### src/rtl/riscv_pkg.sv
// Shared core definitions, with the load/store unit additions.
//   XLEN               : data/address width of the core.
//   LSU_F3_*           : RV32I funct3 size/sign encodings for loads and stores.
//   lsu_state_t        : load/store unit FSM states.
//   lsu_byte_en()      : store funct3 -> low-aligned 4-bit byte-enable mask.
//   lsu_f3_legal()     : whether a funct3 is a valid load or store encoding.
//   lsu_misaligned()   : natural-alignment check for a funct3 and address LSBs.
package riscv_pkg;

    localparam int XLEN = 32;

    localparam logic [2:0] LSU_F3_B  = 3'b000;
    localparam logic [2:0] LSU_F3_H  = 3'b001;
    localparam logic [2:0] LSU_F3_W  = 3'b010;
    localparam logic [2:0] LSU_F3_BU = 3'b100;
    localparam logic [2:0] LSU_F3_HU = 3'b101;

    typedef enum logic [1:0] {
        LSU_IDLE,
        LSU_ISSUE,
        LSU_RESP
    } lsu_state_t;

    function automatic logic [3:0] lsu_byte_en(input logic [2:0] funct3);
        logic [3:0] mask;
        case (funct3)
            LSU_F3_B: mask = 4'b0001;
            LSU_F3_H: mask = 4'b0011;
            LSU_F3_W: mask = 4'b1111;
            default:  mask = 4'b0000;
        endcase
        return mask;
    endfunction

    function automatic logic lsu_f3_legal(input logic we, input logic [2:0] funct3);
        logic ok;
        if (we) begin
            ok = (funct3 == LSU_F3_B) || (funct3 == LSU_F3_H) || (funct3 == LSU_F3_W);
        end else begin
            ok = (funct3 == LSU_F3_B)  || (funct3 == LSU_F3_H) || (funct3 == LSU_F3_W) ||
                 (funct3 == LSU_F3_BU) || (funct3 == LSU_F3_HU);
        end
        return ok;
    endfunction

    // Size lives in funct3[1:0] for both loads and stores, so the signedness
    // bit does not matter here.
    function automatic logic lsu_misaligned(input logic [2:0] funct3, input logic [1:0] addr_lo);
        logic mis;
        case (funct3[1:0])
            2'b01:   mis = addr_lo[0];
            2'b10:   mis = (addr_lo != 2'b00);
            default: mis = 1'b0;
        endcase
        return mis;
    endfunction

endpackage

### src/rtl/load_extend.sv
// Load data extension: selects and sign/zero-extends the low bytes of a raw
// memory word according to the RV32I load funct3.
//   funct3 : load size/sign encoding (LB/LH/LW/LBU/LHU); others give 0.
//   raw    : word from memory, addressed byte in [7:0].
//   result : extended XLEN-bit load value.
module load_extend #(
    parameter int XLEN = riscv_pkg::XLEN
) (
    input  logic [2:0]      funct3,
    input  logic [XLEN-1:0] raw,
    output logic [XLEN-1:0] result
);
    import riscv_pkg::*;

    always_comb begin
        result = '0;
        case (funct3)
            LSU_F3_B:  result = {{(XLEN-8){raw[7]}}, raw[7:0]};
            LSU_F3_H:  result = {{(XLEN-16){raw[15]}}, raw[15:0]};
            LSU_F3_W:  result = raw;
            LSU_F3_BU: result = {{(XLEN-8){1'b0}}, raw[7:0]};
            LSU_F3_HU: result = {{(XLEN-16){1'b0}}, raw[15:0]};
            default:   result = '0;
        endcase
    end

endmodule

### src/rtl/load_store_unit.sv
// Load/store unit: initiator side of the core's data-memory port. Accepts one
// load/store per req handshake, issues it to memory for exactly one cycle and
// returns a tagged, extended response through a valid/ready handshake.
// Only one request is in flight at a time (IDLE -> ISSUE -> RESP).
//   req_*    : request from the MEM stage (we, funct3, addr, wdata, tag).
//   resp_*   : response (rdata, tag, fault) held stable until resp_ready.
//   dmem_*   : byte address, low-aligned write data, byte enables, rd/wr
//              strobes; dmem_rdata is combinational from the memory.
// Build option: define LSU_MISALIGN_TRAP_EN to fault naturally-misaligned
// halfword/word accesses instead of issuing them.
module load_store_unit #(
    parameter int XLEN  = riscv_pkg::XLEN,
    parameter int TAG_W = 5
) (
    input  logic             clk,
    input  logic             reset,
    input  logic             req_valid,
    output logic             req_ready,
    input  logic             req_we,
    input  logic [2:0]       req_funct3,
    input  logic [XLEN-1:0]  req_addr,
    input  logic [XLEN-1:0]  req_wdata,
    input  logic [TAG_W-1:0] req_tag,
    output logic             resp_valid,
    input  logic             resp_ready,
    output logic [XLEN-1:0]  resp_rdata,
    output logic [TAG_W-1:0] resp_tag,
    output logic             resp_fault,
    output logic [XLEN-1:0]  dmem_addr,
    output logic [XLEN-1:0]  dmem_wdata,
    output logic [3:0]       dmem_byte_en,
    output logic             dmem_wr_en,
    output logic             dmem_rd_en,
    input  logic [XLEN-1:0]  dmem_rdata
);
    import riscv_pkg::*;

    lsu_state_t       state_reg, state_next;
    logic             we_reg;
    logic [2:0]       funct3_reg;
    logic [XLEN-1:0]  addr_reg;
    logic [XLEN-1:0]  wdata_reg;
    logic [TAG_W-1:0] tag_reg;
    logic [XLEN-1:0]  rdata_reg;
    logic             fault_reg;
    logic             accept;
    logic             req_fault;
    logic [XLEN-1:0]  ext_data;

    // Faults are decided from the raw request so a faulting access can skip
    // ISSUE and never touch memory.
`ifdef LSU_MISALIGN_TRAP_EN
    assign req_fault = !lsu_f3_legal(req_we, req_funct3) ||
                       lsu_misaligned(req_funct3, req_addr[1:0]);
`else
    assign req_fault = !lsu_f3_legal(req_we, req_funct3);
`endif

    load_extend #(.XLEN(XLEN)) u_load_extend (
        .funct3 (funct3_reg),
        .raw    (dmem_rdata),
        .result (ext_data)
    );

    always_ff @(posedge clk) begin
        if (reset) begin
            state_reg <= LSU_IDLE;
        end else begin
            state_reg <= state_next;
        end
    end

    // Strobes are masked by reset so a reset landing on ISSUE cannot commit
    // a write at that same edge.
    always_comb begin
        state_next   = state_reg;
        accept       = 1'b0;
        req_ready    = 1'b0;
        resp_valid   = 1'b0;
        dmem_rd_en   = 1'b0;
        dmem_wr_en   = 1'b0;
        dmem_byte_en = 4'b0000;
        case (state_reg)
            LSU_IDLE: begin
                req_ready = !reset;
                if (req_valid) begin
                    accept     = 1'b1;
                    state_next = req_fault ? LSU_RESP : LSU_ISSUE;
                end
            end
            LSU_ISSUE: begin
                dmem_rd_en   = !we_reg && !reset;
                dmem_wr_en   = we_reg && !reset;
                dmem_byte_en = (we_reg && !reset) ? lsu_byte_en(funct3_reg) : 4'b0000;
                state_next   = LSU_RESP;
            end
            LSU_RESP: begin
                resp_valid = 1'b1;
                if (resp_ready) begin
                    state_next = LSU_IDLE;
                end
            end
            default: state_next = LSU_IDLE;
        endcase
    end

    always_ff @(posedge clk) begin
        if (reset) begin
            we_reg     <= 1'b0;
            funct3_reg <= 3'b000;
            addr_reg   <= '0;
            wdata_reg  <= '0;
            tag_reg    <= '0;
            rdata_reg  <= '0;
            fault_reg  <= 1'b0;
        end else begin
            if (accept) begin
                we_reg     <= req_we;
                funct3_reg <= req_funct3;
                addr_reg   <= req_addr;
                wdata_reg  <= req_wdata;
                tag_reg    <= req_tag;
                fault_reg  <= req_fault;
                // Stores and faults report zero data.
                rdata_reg  <= '0;
            end
            if ((state_reg == LSU_ISSUE) && !we_reg) begin
                rdata_reg <= ext_data;
            end
        end
    end

    assign resp_rdata = rdata_reg;
    assign resp_tag   = tag_reg;
    assign resp_fault = fault_reg;
    assign dmem_addr  = addr_reg;
    assign dmem_wdata = wdata_reg;

endmodule

### config.mk
export PLATFORM = asap7
export DESIGN_NAME = load_store_unit
export DESIGN_NICKNAME = d
export VERILOG_FILES = /design/src/rtl/riscv_pkg.sv /design/src/rtl/load_extend.sv /design/src/rtl/load_store_unit.sv
export SDC_FILE = /design/constraint.sdc
export NUM_CORES = 1
export LEC_CHECK = 0
export ABC_AREA = 1
export BUFFER_PORTS_ARGS = -buffer_cell BUFx4_ASAP7_75t_R
export CELL_PAD_IN_SITES_DETAIL_PLACEMENT = 0
export CELL_PAD_IN_SITES_GLOBAL_PLACEMENT = 1
export CORE_UTILIZATION = 35
export CORNER = TC
export DETAILED_ROUTE_END_ITERATION = 12
export PLACE_DENSITY = 0.83
export SLEW_MARGIN = 15
export SYNTH_ARGS = -nofsm -noshare
export SYNTH_HDL_FRONTEND = slang
export SYNTH_HIERARCHICAL = 1
export SYNTH_MINIMUM_KEEP_SIZE = 0
export SYNTH_SLANG_ARGS = --single-unit
### constraint.sdc
# times in ps, capacitances in fF
create_clock -name clk -period 305 [get_ports clk]
set_input_delay 0 -clock clk [delete_from_list [all_inputs] [get_ports clk]]
set_output_delay 0 -clock clk [all_outputs]
set_load 0.5 [all_outputs]
# Word level (Yosys, flattened, before mapping)
# Index checks and enable logic that the tools add are counted.
[classes]
reduce_logical = 15
mul = 0
shifts = 0
div_mod_pow = 0
n_addsub = 0
muxes = 17
eq_ne = 12
n_lt_le_gt_ge = 0
bitwise_logic = 0
[op_table]
columns = ["operator", "n"]
rows = [
  ["case mux 32 bit (5 select lines)", 1],
  ["two-way mux 32 bit", 2],
  ["equality test 3 bit (second input constant)", 4],
  ["case mux 4 bit (3 select lines)", 1],
  ["two-way mux 4 bit", 2],
  ["two-way mux 1 bit", 7],
  ["equality test 3 x 1 -> 1 bit (second input constant)", 2],
  ["equality test 3 x 2 -> 1 bit (second input constant)", 2],
  ["logical NOT 3 bit", 2],
  ["two-way mux 2 bit", 3],
  ["case mux 2 bit (3 select lines)", 1],
  ["logical OR 1 bit", 4],
  ["!= test 2 bit (second input constant)", 2],
  ["logical AND 1 bit", 3],
  ["logical NOT 1 bit", 3],
  ["equality test 2 x 1 -> 1 bit (second input constant)", 1],
  ["equality test 2 bit (second input constant)", 1],
  ["logical NOT 2 bit", 1],
  ["AND reduction 2 bit", 1],
  ["nonzero test 2 bit", 1],
]
[word_totals]
input_bits = 109
memories = 0
ram_bits = 0
romBits = 0
elab_cells = 52
regBits = 108
latchBits = 0
out_inout_bits = 110

# Depth between registers and ports, before layout
# Gate-level depths: netlist of run 1.
[depth]
word_depth = 9
ltp_mapped = 10
depth_no_buf = 8

# Modules after synthesis
# Netlist of run 1, hierarchy kept.
[modules_own_cells]
columns = ["module", "seq_area_each_um2", "n_inst", "area_each_um2", "cells_each"]
rows = [
  ["load_store_unit", 31.493, 1, 70.057, 525],
  ["load_extend", 0.000, 1, 7.990, 76],
]

# Least setup slack after synthesis of run 1
# No wires, ideal clock.
[synth_path]
kind = "reg2reg"
start = "register funct3_reg[1]"
end = "register rdata_reg[16], in the netlist resp_rdata[16]"
arrival_ps = 227.2
slack_ps = 56.4
synth_period_minus_slack_ps = 248.6
path_stages_with_launch = 11
t_required_ps = 283.5
setup_time_ps = 21.5
path_buffers = 2
path_cell_list = "DFFHQNx1 INVx1 BUFx12f INVx8 NAND2x1 NOR2x2 NOR2x2 BUFx12f AOI21x1 NAND2x1 AOI21x1"
[synth_via]
elab_chain_cells = 3
word_cells_on_any_way = 7
classes_between = "eq/ne: 4; mux: 2; reduce/logical: 1"
[synth_lines]
columns = ["element", "line_no", "text"]
rows = [
  ["start: declaration", "load_store_unit.sv:40", "logic [2:0] funct3_reg;"],
  ["start signal: assignment", "load_store_unit.sv:119", "funct3_reg <= req_funct3;"],
  ["equality test 3 bit, or another cell as far along", "load_extend.sv:17", "case (funct3)"],
  ["case mux 32 bit (5 select lines) *", "load_extend.sv:17", ""],
  ["net ext_data[16]", "load_store_unit.sv:48", "logic [XLEN-1:0] ext_data;"],
  ["two-way mux 32 bit *", "load_store_unit.sv:127", "if ((state_reg == LSU_ISSUE) && !we_reg) begin"],
  ["end signal: assignment", "load_store_unit.sv:128", "rdata_reg <= ext_data;"],
  ["end: declaration", "load_store_unit.sv:44", "logic [XLEN-1:0] rdata_reg;"],
]
# The timed path passes the listed nets; every way through them passes the cells marked *.
# A chain may end at the register's enable or synchronous reset.

# Worst setup path in the final report of run 1
[layout_path]
start = "register funct3_reg[1]"
end = "output dmem_byte_en[0]"
[layout_via]
elab_chain_cells = 4
word_cells_on_any_way = 6
classes_between = "eq/ne: 2; mux: 3; reduce/logical: 1"
[layout_lines]
columns = ["element", "line_no", "text"]
rows = [
  ["equality test 3 x 2 -> 1 bit, or another cell as far along", "riscv_pkg.sv:26", "case (funct3)"],
  ["case mux 4 bit (3 select lines) *", "riscv_pkg.sv:26", ""],
  ["two-way mux 4 bit *", "load_store_unit.sv:94", "dmem_byte_en = (we_reg && !reset) ? lsu_byte_en(funct3_reg) : 4'b0000;"],
  ["two-way mux 4 bit *", "load_store_unit.sv:83", "case (state_reg)"],
  ["end: declaration", "load_store_unit.sv:31", "output logic [3:0] dmem_byte_en,"],
]
# Mark *: on every way between the ends. The rest lies on a longest branch, timed or not.

==> results_dict.tcl, run 1 <==
set metrics [dict create \
    status "completed" \
    whs_path_depth 6 \
    worst_hold_slack_ps 3.339 \
    power.density_mw_per_mm2 9105 \
    cts.root.buffer_cell "BUFx4" \
    final.period_utilization_pct 95.61 \
    drc 0 \
    placed_cell_area_um2 100.5 \
    vias 6804 \
    crit_chain "INVx2 -> BUFx4f -> AO21x1 -> NOR2x1 -> BUFx4" \
    worstSkewPairLatency_ps 68 \
    dpl.cell_count 895 \
    crit_slowest_cell "DFFHQNx1" \
    setup_viol 0 \
    cts_tree "done" \
    cts_buffers 9 \
    totalWireLength_um 1985 \
    required_ps 305 \
    rows 55 \
    p_leak_uw 0.1200 \
    min-delay-start "req_funct3[0]" \
    max_stage_delay_ps 71 \
    ir_worst_vdd_mv 2.909 \
    seqCellArea_um2 31.51 \
    htreeDepth 3 \
    drv_cap 0 \
    setup_tns_ps 0 \
    drive_above_1_share_pct 58.19 \
    rsz0062_at_grt "false" \
    syn-num-nets 710 \
    first_iter_violations 111 \
    ant_nets 0 \
    gr-total-overflow 0 \
    tightest_slew_ps 174.2 \
    core_um2 221.3 \
    drv_slew 0 \
    critPathCaptureType "output pin" \
    crit_buf_inv 3 \
    dr_wl_m4_um 250 \
    worstSetupPathType "flip-flop to output pin" \
    finalClockSkew_ps 4.886 \
    path_clk_slew_ps 32 \
    finalHoldViolCount 0 \
    m2_length_um 714 \
    syn_inst 601 \
    fillCellCount 1092 \
    ys_types 24 \
    crit_arrival_ps 292 \
    wl_per_cell_um 1.650 \
    pin_count 219 \
    via_per_inst 5.656 \
    avgSynthCellArea_um2 0.1299 \
    grt_start_max_net_pins 89 \
    reg2reg_depth 5 \
    yosysSeqAreaShare_pct 40.35 \
    netlist_area_um2 78.05 \
    cts_max_path_buffers 2 \
    dr_wl_m3_um 909 \
    multiInputGateArea_um2 36.48 \
    finalCriticalPeriod_ps 291.6 \
    gp_congestion 0.5444 \
    cp_max_fo 17 \
    fmax_mhz 3429 \
    antenna_cells 0 \
    clock_sinks 108 \
    die_h_um 16.93 \
    globalRouteTotalUtil_pct 7.977 \
    hp-class "input pin to flip-flop" \
    area.growth.synth_to_final_pct 59.48 \
    hpwl_um 1265 \
    fin_cells 1203 \
    start_util_pct 35.26 \
    hold_path_end "state_reg[0]" \
    fin_area_um2 124.5 \
    yosys_warnings 33 \
    die_w_um 16.93 \
    ys_seq_elements 108 \
    crit_family "buffers and inverters" \
    grt_pass1_vias 6288 \
    r2r_end "dmem_addr[5]" \
    preCtsSetupSlack_ps 49.73 \
    nNetsFinal 1197 \
    timing.rr.start "state_reg[1]" \
    fin_ws_ps 13.38 \
    r2r_slack_ps 21 \
    grt_pass1_wl_um 2949 \
    first_pass_iters 4 \
    port_buffers 218 \
    max_slew_margin_pct 45.55 \
    cp-start-kind "flip-flop" \
    design.die.area_um2 286.7 \
]
==> stage by stage <==
| stage | power (µW) | util [%] |
|---|---|---|
| floorplan | 675.7 | - |
| detailed placement | 769.7 | 45.42 |
| CTS | 1110 | 52.60 |
| finish | 1133 | 56.24 |
| global placement | 769.1 | 45.42 |
| global route | 1169 | 56.24 |
==> worst min-delay path, cell delays in order <==
cell	delay (ps)
BUFx2	14
BUFx4	22
BUFx2	18
NOR2x1	9
AOI21x1	13
NOR3x1	12
==> routing by layer <==
layer,vias up,share of wire [%],track usage (%)
M1,2856,-,-
M2,3447,36,16.45
M3,370,46,14.85
M4,131,13,4.964
M5,0,5.6,3.191
M6,0,0,0
M7,-,0,0
==> timing repair <==
item	in CTS	in global routing
resized for setup	3	0
setup buffers	0	3
hold endpoints to repair	108	47
hold buffers	183	106
setup endpoints to repair	3	1
==> power by group <==
part           switching (µW)  internal, µW  leakage, µW  total, µW
registers                23.2           459       0.0243        482
clock network             149           155      0.00346        304
logic                     147           200       0.0922        347
==> cell usage after synthesis (all sizes together) <==
| library cell | n | share of area, % |
|---|---|---|
| AND2 | 11 | 1.2 |
| AND3 | 1 | 0.11 |
| AO21 | 2 | 0.24 |
| AOI21 | 125 | 19 |
| BUF | 44 | 5.5 |
| DFFHQN | 108 | 40 |
| INV | 126 | 7.4 |
| NAND2 | 57 | 6.5 |
| NAND3 | 35 | 7.5 |
| NOR2 | 7 | 1.0 |
| NOR3 | 2 | 0.41 |
| OA21 | 74 | 9.7 |
| OAI21 | 8 | 1.2 |
| OR3 | 1 | 0.11 |
==> layout by cell type (no fill, tap or decap), types with 4 or more instances in the layout <==
master,count
NAND3x1,33
DFFHQNx1,107
INVx2,4
AND2x2,11
BUFx4,227
AOI21x1,125
BUFx2,289
NOR2x1,4
BUFx6f,7
OA21x2,74
NAND2x1,55
BUFx3,4
INVx1,120
OAI21x1,8
==> cell type report <==
type / instances / share of cell area (%)
Inverter: 126 / 4.639
Sequential cell: 108 / 25.31
Clock inverter: 2 / 0.1406
Clock buffer: 14 / 1.862
Timing Repair Buffer: 520 / 36.16
Multi-Input combinational cell: 323 / 29.31
Tap cell: 110 / 2.577
==> logic make-up (layout without fill, tap and decap cells) <==
logic type	count (synthesis)	after routing	share of synthesized area (%)
buf+inv	170	662	12.91
flops	108	108	40.35
compound gates	209	209	29.80
simple gates	114	114	16.94
==> how the worst max path moves through the flow <==
stage	start	end	slack [ps]	cells past startpoint
floorplan	funct3_reg[1]	resp_rdata[16]	56	10
global placement	funct3_reg[1]	resp_rdata[14]	53	7
detailed placement	funct3_reg[1]	resp_rdata[13]	50	7
CTS	state_reg[0]	dmem_rd_en	6	7
global route	funct3_reg[1]	dmem_byte_en[1]	3	5
finish	funct3_reg[1]	dmem_byte_en[0]	13	5
Note: power is estimated with default switching activity, not from simulation.
==> run 2: changes to the inputs <==
clock period = 270 ps   (was 305 ps; I/O delays follow)
==> results_dict.tcl, run 2 (synthesis gave the netlist of run 1 again) <==
set metrics [dict create \
    worstSkewPairLatency_ps 67 \
    totalWireLength_um 2001 \
    ir_worst_vdd_mv 3.273 \
    crit_chain "BUFx3 -> NAND3x2 -> BUFx12f -> OA21x2 -> BUFx2" \
    multiInputGateArea_um2 36.67 \
    min-delay-start "dmem_rdata[15]" \
    worst_hold_slack_ps -0.3235 \
    rows 55 \
    grt_pass1_vias 6363 \
    cp-start-kind "flip-flop" \
    max_stage_delay_ps 75 \
    cts.root.buffer_cell "BUFx4" \
    fin_cells 1207 \
    wl_per_cell_um 1.658 \
    setup_tns_ps -10.54 \
    nNetsFinal 1201 \
    max_slew_margin_pct 59.63 \
    pin_count 219 \
    layout_common_cells "BUFx2, BUFx4, AOI21x1" \
    hp-class "input pin to flip-flop" \
    vias 6808 \
    layout_commonest_cell "BUFx2" \
    crit_buf_inv 3 \
    htreeDepth 3 \
    fillCellCount 1123 \
    port_buffers 218 \
    hpwl_um 1282 \
    drc 0 \
    globalRouteTotalUtil_pct 8.084 \
    r2r_end "dmem_wdata[7]" \
    tightest_slew_ps 129.2 \
    clock_sinks 108 \
    antenna_cells 0 \
    gr-total-overflow 0 \
    hold_path_end "resp_rdata[15]" \
    first_pass_iters 4 \
    violations "hold timing, setup timing" \
    area.growth.synth_to_final_pct 60.41 \
    drv_slew 0 \
    seqCellArea_um2 31.51 \
    grt_start_max_net_pins 75 \
    power.density_mw_per_mm2 9975 \
    ant_nets 0 \
    path_clk_slew_ps 32 \
    crit_arrival_ps 330 \
    crit_slowest_cell "DFFHQNx2" \
    start_util_pct 35.26 \
    worstSetupPathType "flip-flop to flip-flop" \
    rsz0062_at_grt "false" \
    finalClockSkew_ps 4.352 \
    first_iter_violations 116 \
    finalHoldViolCount 1 \
    finalCriticalPeriod_ps 273.0 \
    preCtsSetupSlack_ps 17.21 \
    cts_max_path_buffers 2 \
    grt_pass1_wl_um 2983 \
    die_h_um 16.93 \
    p_leak_uw 0.1215 \
    cts_buffers 9 \
    cts_tree "done" \
    crit_family "buffers and inverters" \
    drive_above_1_share_pct 58.43 \
    critPathCaptureType "flip-flop" \
    via_per_inst 5.640 \
    r2r_slack_ps -3 \
    status "finished with violations" \
    final.period_utilization_pct 101.1 \
    design.die.area_um2 286.7 \
    core_um2 221.3 \
    timing.rr.start "state_reg[1]" \
    required_ps 327 \
    whs_path_depth 6 \
    fin_ws_ps -2.979 \
    fmax_mhz 3663 \
    dpl.cell_count 897 \
    die_w_um 16.93 \
    setup_viol 5 \
    drv_cap 0 \
    gp_congestion 0.5490 \
    reg2reg_depth 5 \
    cp_max_fo 74 \
]
run 2: worst max-delay path by stage:
stage / from / to / slack [ps] / depth (start not counted)
after global routing: funct3_reg[0] / resp_rdata[30] / 0.2 / 8
final: state_reg[1] / dmem_wdata[7] / -3 / 5
after detailed placement: funct3_reg[0] / resp_rdata[12] / 17 / 7
after CTS: state_reg[0] / dmem_rd_en / -2 / 6
after global placement: funct3_reg[0] / resp_rdata[14] / 20 / 7
after floorplan: funct3_reg[1] / resp_rdata[16] / 21 / 10
run 2: worst reg2reg max path, stage delays in order, from the launching register on:
cell	delay, ps
DFFHQNx2	75
BUFx3	32
NAND3x2	25
BUFx12f	33
OA21x2	79
BUFx2	18
run 2: layout make-up:
class                   count  area share [%]
well taps                 110           2.562
inverters                 126           4.647
flip-flops and latches    108           25.17
multi-input cells         323           29.29
repair buffers            524           36.63
clock inverters             3          0.2096
clock buffers              13           1.502
run 2: routing by layer:
layer,routed length (µm),global-route usage (%),vias to the layer above,share of wire [%]
M1,-,-,2864,-
M2,701,16.77,3469,35
M3,942,15.21,350,47
M4,244,4.799,125,12
M5,113,3.134,0,5.6
M6,0,0,0,0
M7,0,0,-,0
run 2: what timing repair did:
action                     in CTS  in global routing
hold endpoints to repair      108                 56
setup endpoints to repair       6                 16
setup buffers                   2                  4
pin swaps                       0                  2
resized for setup              11                  4
hold buffers                  186                102
run 2: per-stage QoR:
stage               cell area, µm²  power (µW)  hold WS (ps)  utilization (%)
floorplan                    78.05       763.3         10.84                -
global placement             100.9       870.4         34.75            45.58
detailed placement           100.9       871.4         34.92            45.58
CTS                          117.2        1224        -44.12            52.95
global route                 125.2        1289        0.7712            56.57
finish                       125.2        1249       -0.3235            56.57
run 2: power breakdown:
| part | switching, µW | internal, µW |
|---|---|---|
| combinational | 168 | 230 |
| sequential | 26.1 | 518 |
| clock | 165 | 141 |
==> run 3: changes to the inputs <==
--- a/config.mk
+++ b/config.mk
@@ -7,4 +7,5 @@
 export LEC_CHECK = 0
 export ABC_AREA = 1
+export ABC_CLOCK_PERIOD_IN_PS = 270
 export BUFFER_PORTS_ARGS = -buffer_cell BUFx4_ASAP7_75t_R
 export CELL_PAD_IN_SITES_DETAIL_PLACEMENT = 0
@@ -14,4 +15,5 @@
 export DETAILED_ROUTE_END_ITERATION = 12
 export PLACE_DENSITY = 0.83
+export RECOVER_POWER = 25
 export SLEW_MARGIN = 15
 export SYNTH_ARGS = -nofsm -noshare
==> constraint.sdc (replaced) <==
# times in ps, capacitances in fF
create_clock -name clk -period 270 [get_ports clk]
set_input_delay 0 -clock clk [delete_from_list [all_inputs] [get_ports clk]]
set_output_delay 0 -clock clk [all_outputs]
set_load 10 [all_outputs]
==> results_dict.tcl, run 3 (synthesis gave the netlist of run 1 again) <==
set metrics [dict create \
    switching_power_uw 477.9 \
    rsz0062_at_grt "false" \
    reg2reg_depth 6 \
    swShare_pct 35.79 \
    area.growth.synth_to_final_pct 58.30 \
    pin_count 219 \
    port_buffers 218 \
    via_per_inst 5.650 \
    pwr-share-comb_pct 39.2 \
    power.density_mw_per_mm2 10810 \
    worst_hold_slack_ps 0.7129 \
    use_m4_pct 5.019 \
    die_h_um 16.93 \
    cts_max_path_buffers 2 \
    gr-total-overflow 0 \
    fin_cells 1207 \
    p_seq_share_pct 40.7 \
    path_clk_slew_ps 30 \
    critPathCaptureType "flip-flop" \
    grt_pass1_wl_um 2952 \
    layout_common_cells "BUFx2, BUFx4, AOI21x1" \
    cts_tree "done" \
    setup_viol 0 \
    vias 6820 \
    max_stage_delay_ps 72 \
    drc 0 \
    fillCellCount 1136 \
    antenna_cells 0 \
    tightest_slew_ps 196.9 \
    multiInputGateArea_um2 36.67 \
    worstSetupPathType "flip-flop to flip-flop" \
    gp_congestion 0.5481 \
    required_ps 336 \
    hp-class "input pin to flip-flop" \
    wl_per_cell_um 1.610 \
    first_iter_violations 109 \
    ir_worst_vdd_mv 3.148 \
    finalHoldViolCount 0 \
    p_int_uw 857.4 \
    grt_start_max_net_pins 74 \
    cts_buffers 9 \
    crit_chain "BUFx3 -> NAND3x2 -> BUFx10 -> AOI21x1 -> OA21x2 -> BUFx2" \
    seqCellArea_um2 31.51 \
    crit_slowest_cell "DFFHQNx2" \
    use_m2_pct 16.68 \
    top_usage_layer "M2" \
    drive_above_1_share_pct 58.52 \
    grt_pass1_vias 6355 \
    clock_sinks 108 \
    cp_max_fo 73 \
    max_slew_margin_pct 38.47 \
    dpl.cell_count 897 \
    die_w_um 16.93 \
    drv_cap 0 \
    power.share.clock_pct 20.1 \
    setup_tns_ps 0 \
    preCtsSetupSlack_ps 17.40 \
    cts.root.buffer_cell "BUFx4" \
    crit_arrival_ps 326 \
    layout_commonest_cell "BUFx2" \
    rows 55 \
    final.period_utilization_pct 96.23 \
    whs_path_depth 6 \
    core_um2 221.3 \
    status "completed" \
    worstSkewPairLatency_ps 67 \
    grt_util_m3_pct 14.51 \
    fmax_mhz 3849 \
    p_leak_uw 0.1174 \
    finalClockSkew_ps 4.307 \
    drv_slew 0 \
    start_util_pct 35.26 \
    cp-start-kind "flip-flop" \
    hpwl_um 1280 \
    htreeDepth 3 \
    totalWireLength_um 1943 \
    first_pass_iters 4 \
    finalCriticalPeriod_ps 259.8 \
    fin_ws_ps 10.17 \
    design.die.area_um2 286.7 \
    globalRouteTotalUtil_pct 7.962 \
    ant_nets 0 \
    nNetsFinal 1201 \
]
## run 3: power groups by stage
stage               Clock [µW]  Sequential (µW)  Combinational (µW)
floorplan                    0              562                 328
global placement             0              564                 435
detailed placement           0              565                 436
CTS                        274              545                 496
global route               287              546                 542
finish                     268              544                 523
## run 3: cell type report
class	count	area share [%]
inverter	126	4.709
sequential	108	25.50
clock inverter	2	0.1416
clock buffer	14	1.286
multi-input combinational	323	29.68
timing repair buffer	524	36.09
tap	110	2.596
## run 3: metal layers
layer	routed length (µm)	share of wire [%]	vias up
M7	0	0	-
M2	690	36	3439
M1	-	-	2863
M6	0	0	0
M4	257	13	127
M3	887	46	389
M5	107	5.5	2
## run 3: critical path: cells and delay by family, from the launching register on
| family | cells | cell delay (ps) |
|---|---|---|
| compound gates | 2 | 48 |
| buf+inv | 3 | 89 |
| flops | 1 | 72 |
| simple gates | 1 | 21 |
## run 3: worst paths after layout
check / startpoint / to / slack, ps
max: state_reg[1] / resp_tag[3] / 10
min: dmem_rdata[30] / resp_rdata[30] / 0.7
min reg2reg: resp_fault / resp_fault / 68
max reg2reg: state_reg[1] / resp_tag[3] / 10
## run 3: through the flow
step / total power, µW / instance area [µm²] / util (%)
after floorplan: 889.6 / 78.05 / -
after global placement: 999.6 / 100.8 / 45.53
after detailed placement: 1001 / 100.8 / 45.53
after CTS: 1314 / 116.8 / 52.79
after global routing: 1375 / 123.6 / 55.82
final: 1335 / 123.6 / 55.82
## run 3: timing repair
item,4_1_cts,5_1_grt
endpoints found under the hold margin,108,46
cloned,0,0
setup endpoints to repair,6,11
gates resized for setup,17,1
setup buffers,2,6
hold buffers,186,100
pin swaps,0,2
